==> src/rtl/answer_judge.sv <==
// Multiplies the latched factor answer and compares the product with the BCD question.
// Optional macro PRIME_CHECK_EN: GOOD also requires every factor to be prime.
module answer_judge #(
  parameter logic [3:0] ST_INPUT = 4'b0100,
  parameter int         W_PROD   = 10,
  parameter logic [1:0] RES_GOOD = 2'b01,
  parameter logic [1:0] RES_OUCH = 2'b10
) (
  input  logic              CLK,
  input  logic              RST,
  input  logic [3:0]        STATE,
  input  logic              DEC,
  input  logic              QUE_OK,
  input  logic [11:0]       QUESTION_BCD,
  input  logic [3:0]        COUNT1_OUT,
  input  logic [3:0]        COUNT2_OUT,
  input  logic [3:0]        COUNT3_OUT,
  output logic              BUSY,
  output logic              DONE,
  output logic [1:0]        RESULT,
  output logic [W_PROD-1:0] PRODUCT
);

  typedef enum logic [2:0] {
    S_IDLE, S_CAPT, S_CONV, S_MUL1, S_MUL2, S_CMP, S_HOLD
  } st_t;

  st_t         st;
  logic        dec_q;
  logic [3:0]  a, b, c, cnt;
  logic [11:0] qbcd, q, p, r;
  logic        bad;

  logic        dec_rise, start, abort;
  logic [3:0]  digit;
  logic [11:0] q_nxt;
  logic        nz_ok, prime_ok, good;

  function automatic logic is_prime(input logic [3:0] x);
    return (x == 4'd2) || (x == 4'd3) || (x == 4'd5) || (x == 4'd7);
  endfunction

  assign dec_rise = DEC && !dec_q;
  assign start    = dec_rise && (STATE == ST_INPUT) && QUE_OK;
  assign abort    = (STATE == 4'b0110) || (STATE == 4'b1000) ||
                    (STATE == 4'b1001) || (STATE == 4'b1010) ||
                    (STATE == 4'b1011);

  always_comb begin
    digit = qbcd[3:0];
    unique case (1'b1)
      (cnt == 4'd0): digit = qbcd[11:8];
      (cnt == 4'd1): digit = qbcd[7:4];
      default:       digit = qbcd[3:0];
    endcase
  end

  // x*10 as (x<<3)+(x<<1); first digit loads directly
  assign q_nxt = (cnt == 4'd0) ? {8'd0, digit}
                               : (q << 3) + (q << 1) + {8'd0, digit};

  assign nz_ok = (a != 4'd0) && (b != 4'd0) && (c != 4'd0);
`ifdef PRIME_CHECK_EN
  assign prime_ok = is_prime(a) && is_prime(b) && is_prime(c);
`else
  assign prime_ok = 1'b1;
`endif
  assign good = (r == q) && !bad && nz_ok && prime_ok;

  always_ff @(posedge CLK) begin
    if (!RST) begin
      st      <= S_IDLE;
      dec_q   <= 1'b0;
      BUSY    <= 1'b0;
      DONE    <= 1'b0;
      RESULT  <= 2'b00;
      PRODUCT <= '0;
      a       <= '0;
      b       <= '0;
      c       <= '0;
      cnt     <= '0;
      qbcd    <= '0;
      q       <= '0;
      p       <= '0;
      r       <= '0;
      bad     <= 1'b0;
    end else begin
      dec_q <= DEC;
      DONE  <= 1'b0;
      if (abort) begin
        st     <= S_IDLE;
        RESULT <= 2'b00;
        BUSY   <= 1'b0;
      end else begin
        unique case (st)
          S_IDLE, S_HOLD: begin
            if (start) begin
              st   <= S_CAPT;
              BUSY <= 1'b1;
            end
          end
          S_CAPT: begin
            a      <= COUNT1_OUT;
            b      <= COUNT2_OUT;
            c      <= COUNT3_OUT;
            qbcd   <= QUESTION_BCD;
            RESULT <= 2'b00;
            bad    <= (COUNT1_OUT > 4'd9) || (COUNT2_OUT > 4'd9) ||
                      (COUNT3_OUT > 4'd9);
            cnt    <= '0;
            st     <= S_CONV;
          end
          S_CONV: begin
            q <= q_nxt;
            if (digit > 4'd9) bad <= 1'b1;
            if (cnt == 4'd2) begin
              cnt <= '0;
              st  <= S_MUL1;
            end else begin
              cnt <= cnt + 4'd1;
            end
          end
          S_MUL1: begin
            p <= (cnt == 4'd0) ? 12'd0 : p + {8'd0, a};
            if (cnt == b) begin
              cnt <= '0;
              st  <= S_MUL2;
            end else begin
              cnt <= cnt + 4'd1;
            end
          end
          S_MUL2: begin
            r <= (cnt == 4'd0) ? 12'd0 : r + p;
            if (cnt == c) begin
              cnt <= '0;
              st  <= S_CMP;
            end else begin
              cnt <= cnt + 4'd1;
            end
          end
          S_CMP: begin
            PRODUCT <= r[W_PROD-1:0];
            RESULT  <= good ? RES_GOOD : RES_OUCH;
            DONE    <= 1'b1;
            BUSY    <= 1'b0;
            st      <= S_HOLD;
          end
          default: st <= S_IDLE;
        endcase
      end
    end
  end

endmodule

==> config.mk <==
export PLATFORM = ihp-sg13g2
export DESIGN_NAME = answer_judge
export DESIGN_NICKNAME = d
export VERILOG_FILES = /design/src/rtl/answer_judge.sv
export SDC_FILE = /design/constraint.sdc
export NUM_CORES = 1
export LEC_CHECK = 0
export ABC_AREA = 1
export ABC_CLOCK_PERIOD_IN_PS = 3030
export BUFFER_PORTS_ARGS = -buffer_cell sg13g2_buf_2
export CAP_MARGIN = 20
export CORE_ASPECT_RATIO = 1.4
export CORE_MARGIN = 24
export CORE_UTILIZATION = 45
export CTS_CLUSTER_SIZE = 7
export DETAILED_ROUTE_END_ITERATION = 7
export PLACE_DENSITY = 0.62
export SLEW_MARGIN = 0
export SYNTH_ARGS = -nofsm -noshare
export SYNTH_HDL_FRONTEND = slang
export SYNTH_SLANG_ARGS = --single-unit
==> constraint.sdc <==
create_clock -name CLK -period 3.03 [get_ports CLK]
set_input_delay 0.1515 -clock CLK [delete_from_list [all_inputs] [get_ports CLK]]
set_output_delay 0.1515 -clock CLK [all_outputs]
set_load 0.05 [all_outputs]
==> results of run 1 <==
per-layer routing:
metal   vias to the layer above  global-route usage  part of all wire
Metal1                     2502                   -                 -
Metal2                     2061               0.186              0.57
Metal3                      132              0.0993              0.40
Metal4                        0             0.00145             0.038
Metal5                        -                   0                 0
final cells by class:
cell class | instances | area share
tie | 83 | 0.0550
clock buffer | 17 | 0.0684
clock inverter | 13 | 0.00646
multi-input combinational | 466 | 0.392
sequential | 83 | 0.371
timing repair buffer | 69 | 0.0540
inverter | 106 | 0.0530
synth_stat cells, types with 16 or more instances:
cell        n
inv_1     104
nand2_1    96
a21oi_1    83
dfrbpq_1   83
o21ai_1    70
nor2_1     45
nand3_1    36
buf_1      24
nor3_1     23
xor2_1     20
xnor2_1    17
nand2_2    16
stage by stage:
step / cells / total power [mW] / setup slack (ns)
3_3_place_gp: 806 / 2.08 / 1.07
3_5_place_dp: 806 / 2.09 / 0.980
4_1_cts: 837 / 3.28 / 0.973
5_1_grt: 837 / 3.38 / 0.670
6_report: 837 / 3.25 / 0.935
2_1_floorplan: 768 / 1.97 / 1.30
final timing paths:
check	slack [ns]	depth (start not counted)	startpoint	to
hold reg to reg	0.29	2	RESULT[0]	RESULT[0]
setup / recovery	0.94	17	cnt[3]	q[10]
setup reg to reg	0.94	17	cnt[3]	q[10]
hold / removal	0.06	3	QUESTION_BCD[7]	qbcd[7]
sequential cells by signal, summed over array words and instances (netlist names), 4 cells and up:
name / flops
cnt: 4
a: 4
p: 12
c: 4
r: 12
PRODUCT: 10
q: 12
qbcd: 12
b: 4
worst register-to-register path: stages, from the launching register on:
cell and delay (ns):
dfrbpq_1 0.24, nor2_2 0.15, nand3_1 0.25, nor2_2 0.11, nor2_1 0.07, nor2b_1 0.11, nand3_1 0.13, o21ai_1 0.18
nand2_2 0.08, nand2_2 0.06, nand2_2 0.07, nand2_2 0.04, nand3_1 0.11, nand2_2 0.06, nand3_1 0.09, nand3_1 0.06
nand3_1 0.08, a21oi_1 0.07
layout by cell type (no fill, tap or decap), types with 2 or more instances in the layout:
| cell | n |
|---|---|
| a21oi_1 | 83 |
| a21o_1 | 3 |
| nand3_1 | 36 |
| xnor2_1 | 17 |
| nand3b_1 | 3 |
| nor3_1 | 23 |
| dfrbpq_1 | 83 |
| nand2b_1 | 12 |
| buf_2 | 45 |
| xor2_1 | 20 |
| nor2_1 | 45 |
| inv_1 | 117 |
| inv_2 | 2 |
| tiehi | 83 |
| nor4_1 | 3 |
| nand4_1 | 8 |
| nor2_2 | 6 |
| and2_1 | 4 |
| a221oi_1 | 3 |
| o21ai_1 | 70 |
| nor2b_1 | 10 |
| buf_1 | 23 |
| nand2_2 | 16 |
| buf_16 | 16 |
| nand2_1 | 96 |
| a22oi_1 | 7 |
power by group:
group,switching [mW],internal (mW)
combinational,0.268,0.147
clock,0.363,0.803
sequential,0.0527,1.61
cells by family (layout without fill, tap and decap cells):
family	after synthesis	in the layout	synth area share
XOR/XNOR	37	37	0.0582
flip-flops	83	83	0.441
buffers and inverters	136	205	0.0931
AND/OR/NAND/NOR	263	263	0.239
AO/OA/AOI/OAI	166	166	0.168
other	1	83	0.000787
repair_timing:
| item | CTS | global route |
|---|---|---|
| hold buffers | 1 | 0 |
| hold endpoints to repair | 1 | 0 |
| resized for setup | 0 | 0 |
==> results.md, run 1 <==
* Status: complete, but fails checks
* Violated checks: max-fanout violations
* Fmax at 477 MHz
* Share of post-route cells with drive strength above 1 at 0.103
* Leak Pwr at a little over 600 nW
* GRT overflow at 0
* WL Metal3 at 7240 µm
* CTS Root Cell: buf_8
* DRT Pass-1 Iters at 4
* Period utilisation layout at 0.691
* FF+latch count, synth at 83
* Max Slew Vio Count at 0
* Number of max-cap violations at 0
* Area delta synth->final at 18.8%
* Final setup vio count at 0
* Max incr delay on CP at between 0.2 and 0.3 ns
* CP startpoint kind: flop
* CTS tree: done
* Largest net degree at the start of global routing at 17
* Top cells by area, synth: dfrbpq_1, a21oi_1, nand2_1
* DR WL Metal4 at 702 µm
* CP cell instances: nor2_2, nand3_1, nor2_2, nor2_1, nor2b_1, nand3_1, o21ai_1, nand2_2, nand2_2, nand2_2, nand2_2, nand3_1, nand2_2, nand3_1, nand3_1, nand3_1, a21oi_1
* Setup TNS at 0 ns
* Die H at around 220 µm
* Max_slew headroom at 0.863
* Antenna violation net count after detailed routing at 0
* Slowest stage cell, crit path: nand3_1
* Cells after Synth at 686
* Final hold violations at 0
* Final core utilization at 0.544
* Layout Skew at about 0.013 ns
* Iter 0 DRT Violations at 249
* Critical Path AT at between 2 and 2.5 ns
* Pins over their fanout limit at 1
* Clock transition at path regs at around 0.030 ns
* Sink Count at between 80 and 90
* CTS Buf Count at 17
* First-pass GRT wire length at about 30000 µm
* H-tree Lvls at 4
* Vias per inst at 5.61
* Area of the core at about 20000 µm²
* Fin nets at 858
* Design area at ~11000 µm²
* Post-route DRC at 0
* PD cells at 297 nW/µm²
* Multi-input logic area at 4290 µm²
* Final GP Congestion at 0.525
* Deepest clock path buffer count at 2
* Register area share after synthesis at 0.441
* DP HPWL at ~15000 µm
* I/O pins at 46
* Die Area at between 30000 and 40000 µm²
* Wl on Metal2 at between 10000 and 15000 µm
* Tapcell Cnt at 0
* Crit path max-delay family: simple AND/OR/NAND/NOR gates
* Top cell type by total area after synthesis: dfrbpq_1
* Worst Path Required at approximately 3.2 ns
* Crit-path max FO at 6
* Post-layout minimum cycle time at between 2 and 2.5 ns
* Yosys warns at 1
* N_diodes at 0
* Via Count at ~4.7k
* Vias in the first global route at 4630
* Crit end category: flop
* Std-Cell Rows at 44
* Post-Place Cell Area at a little over 10000 µm²
* Total GRT Usage at 0.0694
* Synth cell types at 28
* VDD IR max at around 0.0035 V
* RSZ-0062 raised after global routing: false
* Avg Cell Area, Syn at roughly 13 µm²
* WL/cell at around 22 µm
* Antenna violations before repair at 0
* I/O Buffers at 45
* Synth top area share at 0.441
* Predominant post-synthesis flop cell: dfrbpq_1
* Worst hold slack at 0.0635 ns
* Measured slew at the worst slew-check pin at about 0.34 ns
* Mapped Area at 9220 µm²
* Setup CP Type: flop to flop
* CP most frequent cell: nand3_1
* Hold Crit Class: input port to flop
* Initial Utilization at 0.458
* Wirelength, routed at between 15000 and 20000 µm
* Fillers at around 1.2k
* CP Buf/Inv Count at 0
* Die width at approximately 170 µm
* Worst skew pair latency at 0.30 ns
* Setup bufs post-CTS at 0
* Reg area at around 4000 µm²
Power figures use the tool's default switching activity.
==> run 2, diff against run 1 <==
--- a/config.mk
+++ b/config.mk
@@ -5,8 +5,8 @@
 export SDC_FILE = /design/constraint.sdc
 export NUM_CORES = 1
 export LEC_CHECK = 0
-export ABC_AREA = 1
-export ABC_CLOCK_PERIOD_IN_PS = 3030
+export ABC_AREA = 0
+export ABC_CLOCK_PERIOD_IN_PS = 2200
 export BUFFER_PORTS_ARGS = -buffer_cell sg13g2_buf_2
 export CAP_MARGIN = 20
 export CORE_ASPECT_RATIO = 1.4
@@ -14,7 +14,7 @@
 export CORE_UTILIZATION = 45
 export CTS_CLUSTER_SIZE = 7
 export DETAILED_ROUTE_END_ITERATION = 7
-export PLACE_DENSITY = 0.62
+export PLACE_DENSITY = 0.61
 export SLEW_MARGIN = 0
 export SYNTH_ARGS = -nofsm -noshare
 export SYNTH_HDL_FRONTEND = slang
==> constraint.sdc (replaced) <==
create_clock -name CLK -period 2.2 [get_ports CLK]
set_input_delay 0.11 -clock CLK [delete_from_list [all_inputs] [get_ports CLK]]
set_output_delay 0.11 -clock CLK [all_outputs]
set_load 0.05 [all_outputs]
==> results.md, run 2 <==
* Final GP Congestion at approximately 0.54
* DP Worst Slack at ~0.085 ns
* Max_slew headroom at 0.822
* Violated checks: max-fanout violations
* Clock transition at path regs at roughly 0.03 ns
* Antenna violations before repair at 0
* Commonest cells post-synth: nor2_1, dfrbpq_1, buf_1, nand2_1, o21ai_1
* CTS Root Cell: buf_8
* Avg Cell Area, Syn at 14.4 µm²
* Number of max-cap violations at 0
* Final setup vio count at 0
* Die width at between 150 and 200 µm
* Period utilisation layout at 0.950
* Synth cell types at 33
* N_diodes at 0
* Mapped Area at 10700 µm²
* Max Slew Vio Count at 0
* VDD IR max at 0.00491 V
* Most numerous cell in the Yosys netlist: nor2_1
* Post-layout minimum cycle time at about 2.1 ns
* Crit-path max FO at 8
* Initial Utilization at 0.463
* Final hold violations at 0
* Post-route DRC at 0
* DP HPWL at 16700 µm
* Iter 0 DRT Violations at slightly below 400
* Total GRT Usage at 0.0728
* Status: complete, but fails checks
* CTS tree: done
* Final WS setup at ~0.11 ns
* Vias per inst at 5.97
* PD cells at between 300 and 400 nW/µm²
* GRT overflow at 0
* Wirelength, routed at around 22000 µm
* Area delta synth->final at 16.6%
* Predominant post-synthesis flop cell: dfrbpq_1
* Share of post-route cells with drive strength above 1 at 0.0803
* Crit end category: flop
* Area of the core at approximately 23000 µm²
* Cells after Synth at around 740
* Multi-input logic area at ~5900 µm²
* Worst Path Required at between 2 and 2.5 ns
* Register area share after synthesis at 0.382
* Setup TNS at 0 ns
* Die Area at around 40000 µm²
* CTS Buf Count at 17
* Commonest non-fill, non-tap cells in the layout: nor2_1, dfrbpq_1, tiehi, buf_1, nand2_1
* Die H at 230 µm
* Fmax at 479 MHz
* First-pass GRT wire length at 33700 µm
* Total power at 3.76 mW
* Std-Cell Rows at 47
* FF+latch count, synth at 83
* Via Count at about 5.4k
* I/O Buffers at 45
* Top cells by area, synth: dfrbpq_1, mux2_1, nor2_1
* Fillers at approximately 1.4k
* Pins over their fanout limit at 1
* Layout Skew at 0.0118 ns
* Commonest non-fill, non-tap cell in the layout: nor2_1
* Deepest clock path buffer count at 2
* Final core utilization at 0.540
* Sink Count at 83
* Critical Path AT at roughly 2.3 ns
* Synth top area share at 0.382
* CP startpoint kind: flop
* Measured slew at the worst slew-check pin at around 0.45 ns
* Tapcell Cnt at 0
* Worst skew pair latency at roughly 0.3 ns
* Largest net degree at the start of global routing at 17
* H-tree Lvls at 4
* Setup CP Type: flop to flop
* Vias in the first global route at 5141
* DRT Pass-1 Iters at 4
* Leak Pwr at between 700 and 800 nW
* Antenna violation net count after detailed routing at 0
* RSZ-0062 raised after global routing: false
* I/O pins at between 40 and 50
* Yosys warns at 1
* Hold Crit Class: input port to flop
* Top cell type by total area after synthesis: dfrbpq_1
* WL/cell at about 24 µm
* Reg area at a little over 4000 µm²
* Fin nets at about 900
==> run 2: cell types whose count changed in the layout (fill, tap and decap cells not counted), sizes merged, moves of 12 or more <==
cell / change
a22oi: +17
nor2: +36
a21oi: -41
mux2: +42
xnor2: +17
and2: +43
nand2: -54
a21o: +12
xor2: +12
buf: +45
o21ai: -16
inv: -78
nand3: -12
==> run 2: metrics by stage <==
| stage | hold WS, ns | cells | cell area, µm² |
|---|---|---|---|
| floorplan | 0.207 | 823 | 11300 |
| global placement | 0.280 | 853 | 11500 |
| detailed placement | 0.283 | 853 | 11500 |
| CTS | 0.0510 | 884 | 12300 |
| global route | 0.0316 | 897 | 12400 |
| finish | 0.0638 | 897 | 12400 |
==> run 2: cells by family after synthesis <==
| family | after synthesis | share of synthesized area |
|---|---|---|
| AOI/OAI and AO/OA | 145 | 0.138 |
| xor gates and xnor gates | 66 | 0.0899 |
| buffers and inverters | 98 | 0.0690 |
| DFF | 83 | 0.382 |
| muxes | 42 | 0.0717 |
| other | 1 | 0.000681 |
| and+or+nand+nor | 306 | 0.249 |
==> run 2: critical path, cell delays in order, from the launching register on <==
cell      delay [ns]
dfrbpq_1        0.19
buf_2           0.12
nor4_1          0.13
buf_2           0.16
nand3_1         0.13
a22oi_1         0.16
o21ai_1         0.12
buf_1           0.10
a21oi_2         0.10
nand4_1         0.14
and4_1          0.14
nor3_1          0.15
or3_1           0.13
mux2_1          0.09
nand3_1         0.08
==> run 2: worst paths after layout <==
kind / start / to / slack [ns] / depth (start not counted)
setup / recovery: cnt[2] / q[11] / 0.11 / 14
hold reg to reg: bad / bad / 0.31 / 2
hold / removal: RST / cnt[0] / 0.06 / 3
setup reg to reg: cnt[2] / q[11] / 0.11 / 14
==> run 2: per-layer routing <==
metal / up-vias / wire length, µm / global-route usage
Metal4: 0 / 996 / 0.000557
Metal2: 2388 / 12000 / 0.198
Metal3: 176 / 8550 / 0.103
Metal5: - / 0 / 0
Metal1: 2788 / - / -
==> run 2: what timing repair did <==
action	4_1_cts	5_1_grt
hold endpoints to repair	1	0
setup endpoints to repair	0	5
hold buffers	1	0
setup buffers	0	13
gates resized for setup	0	2
==> run 2: power breakdown <==
group          internal, mW  total (mW)  switching, mW
Sequential             2.05        2.05        0.00213
Clock                  1.11        1.63          0.529
Combinational        0.0280      0.0794         0.0513
==> run 2: cell type report <==
class / count / area share
Clock buffer: 17 / 0.0603
Clock inverter: 13 / 0.00569
Inverter: 28 / 0.0123
Multi-Input combinational cell: 559 / 0.471
Sequential cell: 83 / 0.327
Tie cell: 83 / 0.0485
Timing Repair Buffer: 114 / 0.0746
==> run 3, diff against run 2 <==
--- a/config.mk
+++ b/config.mk
@@ -7,14 +7,14 @@
 export LEC_CHECK = 0
 export ABC_AREA = 0
 export ABC_CLOCK_PERIOD_IN_PS = 2200
-export BUFFER_PORTS_ARGS = -buffer_cell sg13g2_buf_2
 export CAP_MARGIN = 20
 export CORE_ASPECT_RATIO = 1.4
 export CORE_MARGIN = 24
 export CORE_UTILIZATION = 45
 export CTS_CLUSTER_SIZE = 7
 export DETAILED_ROUTE_END_ITERATION = 7
-export PLACE_DENSITY = 0.61
+export DONT_BUFFER_PORTS = 1
+export PLACE_DENSITY = 0.59
 export SLEW_MARGIN = 0
 export SYNTH_ARGS = -nofsm -noshare
 export SYNTH_HDL_FRONTEND = slang
==> results.md, run 3 (same netlist as run 2, synthesis figures left out) <==
* Status: complete, but fails checks
* Violated checks: max-fanout violations
* Initial Utilization at 0.463
* Hold Path Depth at 2
* Iter 0 DRT Violations at around 380
* Hold Crit Class: input port to flop
* Total GRT Usage at 0.0737
* Total power at 3.75 mW
* CTS Buf Count at 17
* Tapcell Cnt at 0
* Worst reg2reg startpoint: r[1]
* Leak Pwr at 741 nW
* Max incr delay on CP at between 0.3 and 0.4 ns
* Worst Hold Launch: QUESTION_BCD[5]
* First-pass GRT wire length at between 30000 and 40000 µm
* Crit-path max FO at 7
* I/O Buffers at 0
* PD cells at 309 nW/µm²
* Deepest clock path buffer count at 2
* Crit end category: flop
* VDD IR max at 0.00396 V
* Layout Skew at approximately 0.0045 ns
* Sink Count at slightly above 80
* Final WS setup at approximately 0.14 ns
* CTS Root Cell: buf_8
* Setup CP Type: flop to flop
* Pins over their fanout limit at 1
* Sw Pwr at ~570 µW
* Die Area at ~41000 µm²
* H-tree Lvls at 4
* Hold endpoint: qbcd[5]
* Critical R2R Capture: r[11]
* Period utilisation layout at 0.934
* Measured slew at the worst slew-check pin at 0.320 ns
* Internal power consumption at between 3 and 4 mW
* Switch share at 0.153
* WL Metal3 at approximately 8400 µm
* Largest net degree at the start of global routing at slightly above 40
* Number of max-cap violations at 0
* Share of post-route cells with drive strength above 1 at 0.0327
* DRT Pass-1 Iters at 5
* Wirelength, routed at about 21000 µm
* Post-route DRC at 0
* Critical Path AT at roughly 2.2 ns
* Clock transition at path regs at 0.03 ns
* DP HPWL at roughly 16000 µm
* Area of the core at about 23000 µm²
* DP Worst Slack at approximately 0.064 ns
* Flop2flop setup slack at approximately 0.14 ns
* Commonest non-fill, non-tap cells in the layout: nor2_1, dfrbpq_1, tiehi, nand2_1, buf_1
* Combinational power share at 0.019
* Final setup vio count at 0
* Antenna violations before repair at 0
* Worst Path Required at between 2 and 2.5 ns
* Vias per inst at 6.11
* Area delta synth->final at 14.0%
* GRT overflow at 0
* Fmax at 487 MHz
* Wl on Metal2 at around 12000 µm
* Seq pwr share at 0.547
* Max_slew headroom at 0.872
* Antenna violation net count after detailed routing at 0
* N_diodes at 0
* Clk network pwr share at 0.435
* Via Count at ~5.2k
* Die width at between 150 and 200 µm
* Std-Cell Rows at between 40 and 50
* Final GP Congestion at between 0.5 and 0.6
* Post-layout minimum cycle time at approximately 2 ns
* Die H at around 230 µm
* Final hold violations at 0
* CTS tree: done
* DR WL Metal4 at 1350 µm
* Worst-case reg-to-reg path depth at 11
* Slowest stage cell, crit path: nor4_1
* CP startpoint kind: flop
* Worst skew pair latency at 0.29 ns
* Max Slew Vio Count at 0
* Commonest non-fill, non-tap cell in the layout: nor2_1
* CP cell instances: nor2_1, a21o_1, o21ai_1, a221oi_1, nor3_1, nor4_1, or3_1, and4_1, xor2_1, mux2_1, a21oi_1
* Vias in the first global route at ~5.1k
* Final core utilization at 0.528
* I/O pins at 46
* Fin nets at 878
* WL/cell at about 25 µm
* Highest routed layer: Metal4
[run 3: changes by cell type in the layout (fill, tap and decap cells not counted)]
cell / delta
buf_1: -6
nor4_2: -1
nor2_2: +1
nor4_1: +1
dlygate4sd3_1: +10
buf_2: -45
nor2_1: -1
buf_4: +1
[run 3: routing by layer]
metal,vias to the layer above,global-route usage
Metal2,2298,0.201
Metal3,228,0.103
Metal4,0,0.00267
Metal5,-,0
Metal1,2713,-
[run 3: metrics by stage]
step	TNS (ns)	cell area, µm²	cells	hold slack [ns]
after global routing	-0.0329	12100	857	0.00168
after CTS	0	12000	841	0.000746
final	0	12100	857	0.0160
after detailed placement	0	11000	800	0.223
after global placement	0	11000	800	0.222
after floorplan	0	11300	823	0.207
[run 3: critical path, delay by kind of cell (launching register included)]
kind | cells | cell delay, ns
mux | 1 | 0.19
compound gates | 4 | 0.47
simple gates | 5 | 0.88
xor+xnor | 1 | 0.14
flops | 1 | 0.25
[run 3: repair_timing]
action | CTS | global route
hold buffers | 11 | 0
endpoints found under the setup margin | 0 | 6
gates resized for setup | 0 | 2
setup buffers | 0 | 10
endpoints found under the hold margin | 43 | 0
[run 3: power by group through the flow]
stage / Sequential [mW] / Combinational [mW] / Clock (mW)
6_report: 2.05 / 0.0699 / 1.63
5_1_grt: 2.05 / 0.0803 / 1.74
4_1_cts: 2.05 / 0.0656 / 1.67
3_5_place_dp: 2.07 / 0.0463 / 0
3_3_place_gp: 2.07 / 0.0460 / 0
2_1_floorplan: 2.07 / 0.0430 / 0
[run 3: area by class of cell]
cell class                      instances  area, µm²
Fill cell                            1315      10900
Inverter                               28        152
Clock inverter                         13       70.8
Timing Repair Buffer                   74        653
Tie cell                               83        602
Multi-Input combinational cell        559       5850
Clock buffer                           17        749
Sequential cell                        83       4070
[run 3: how the worst max path moves through the flow]
stage	from	end	slack, ns	depth (start not counted)
final	r[1]	r[11]	0.14	11
after floorplan	cnt[3]	q[11]	0.26	14
after CTS	r[1]	r[10]	0.06	10
after global placement	r[1]	r[11]	0.13	10
after detailed placement	r[1]	r[11]	0.06	10
after global routing	r[1]	r[11]	-0.03	10
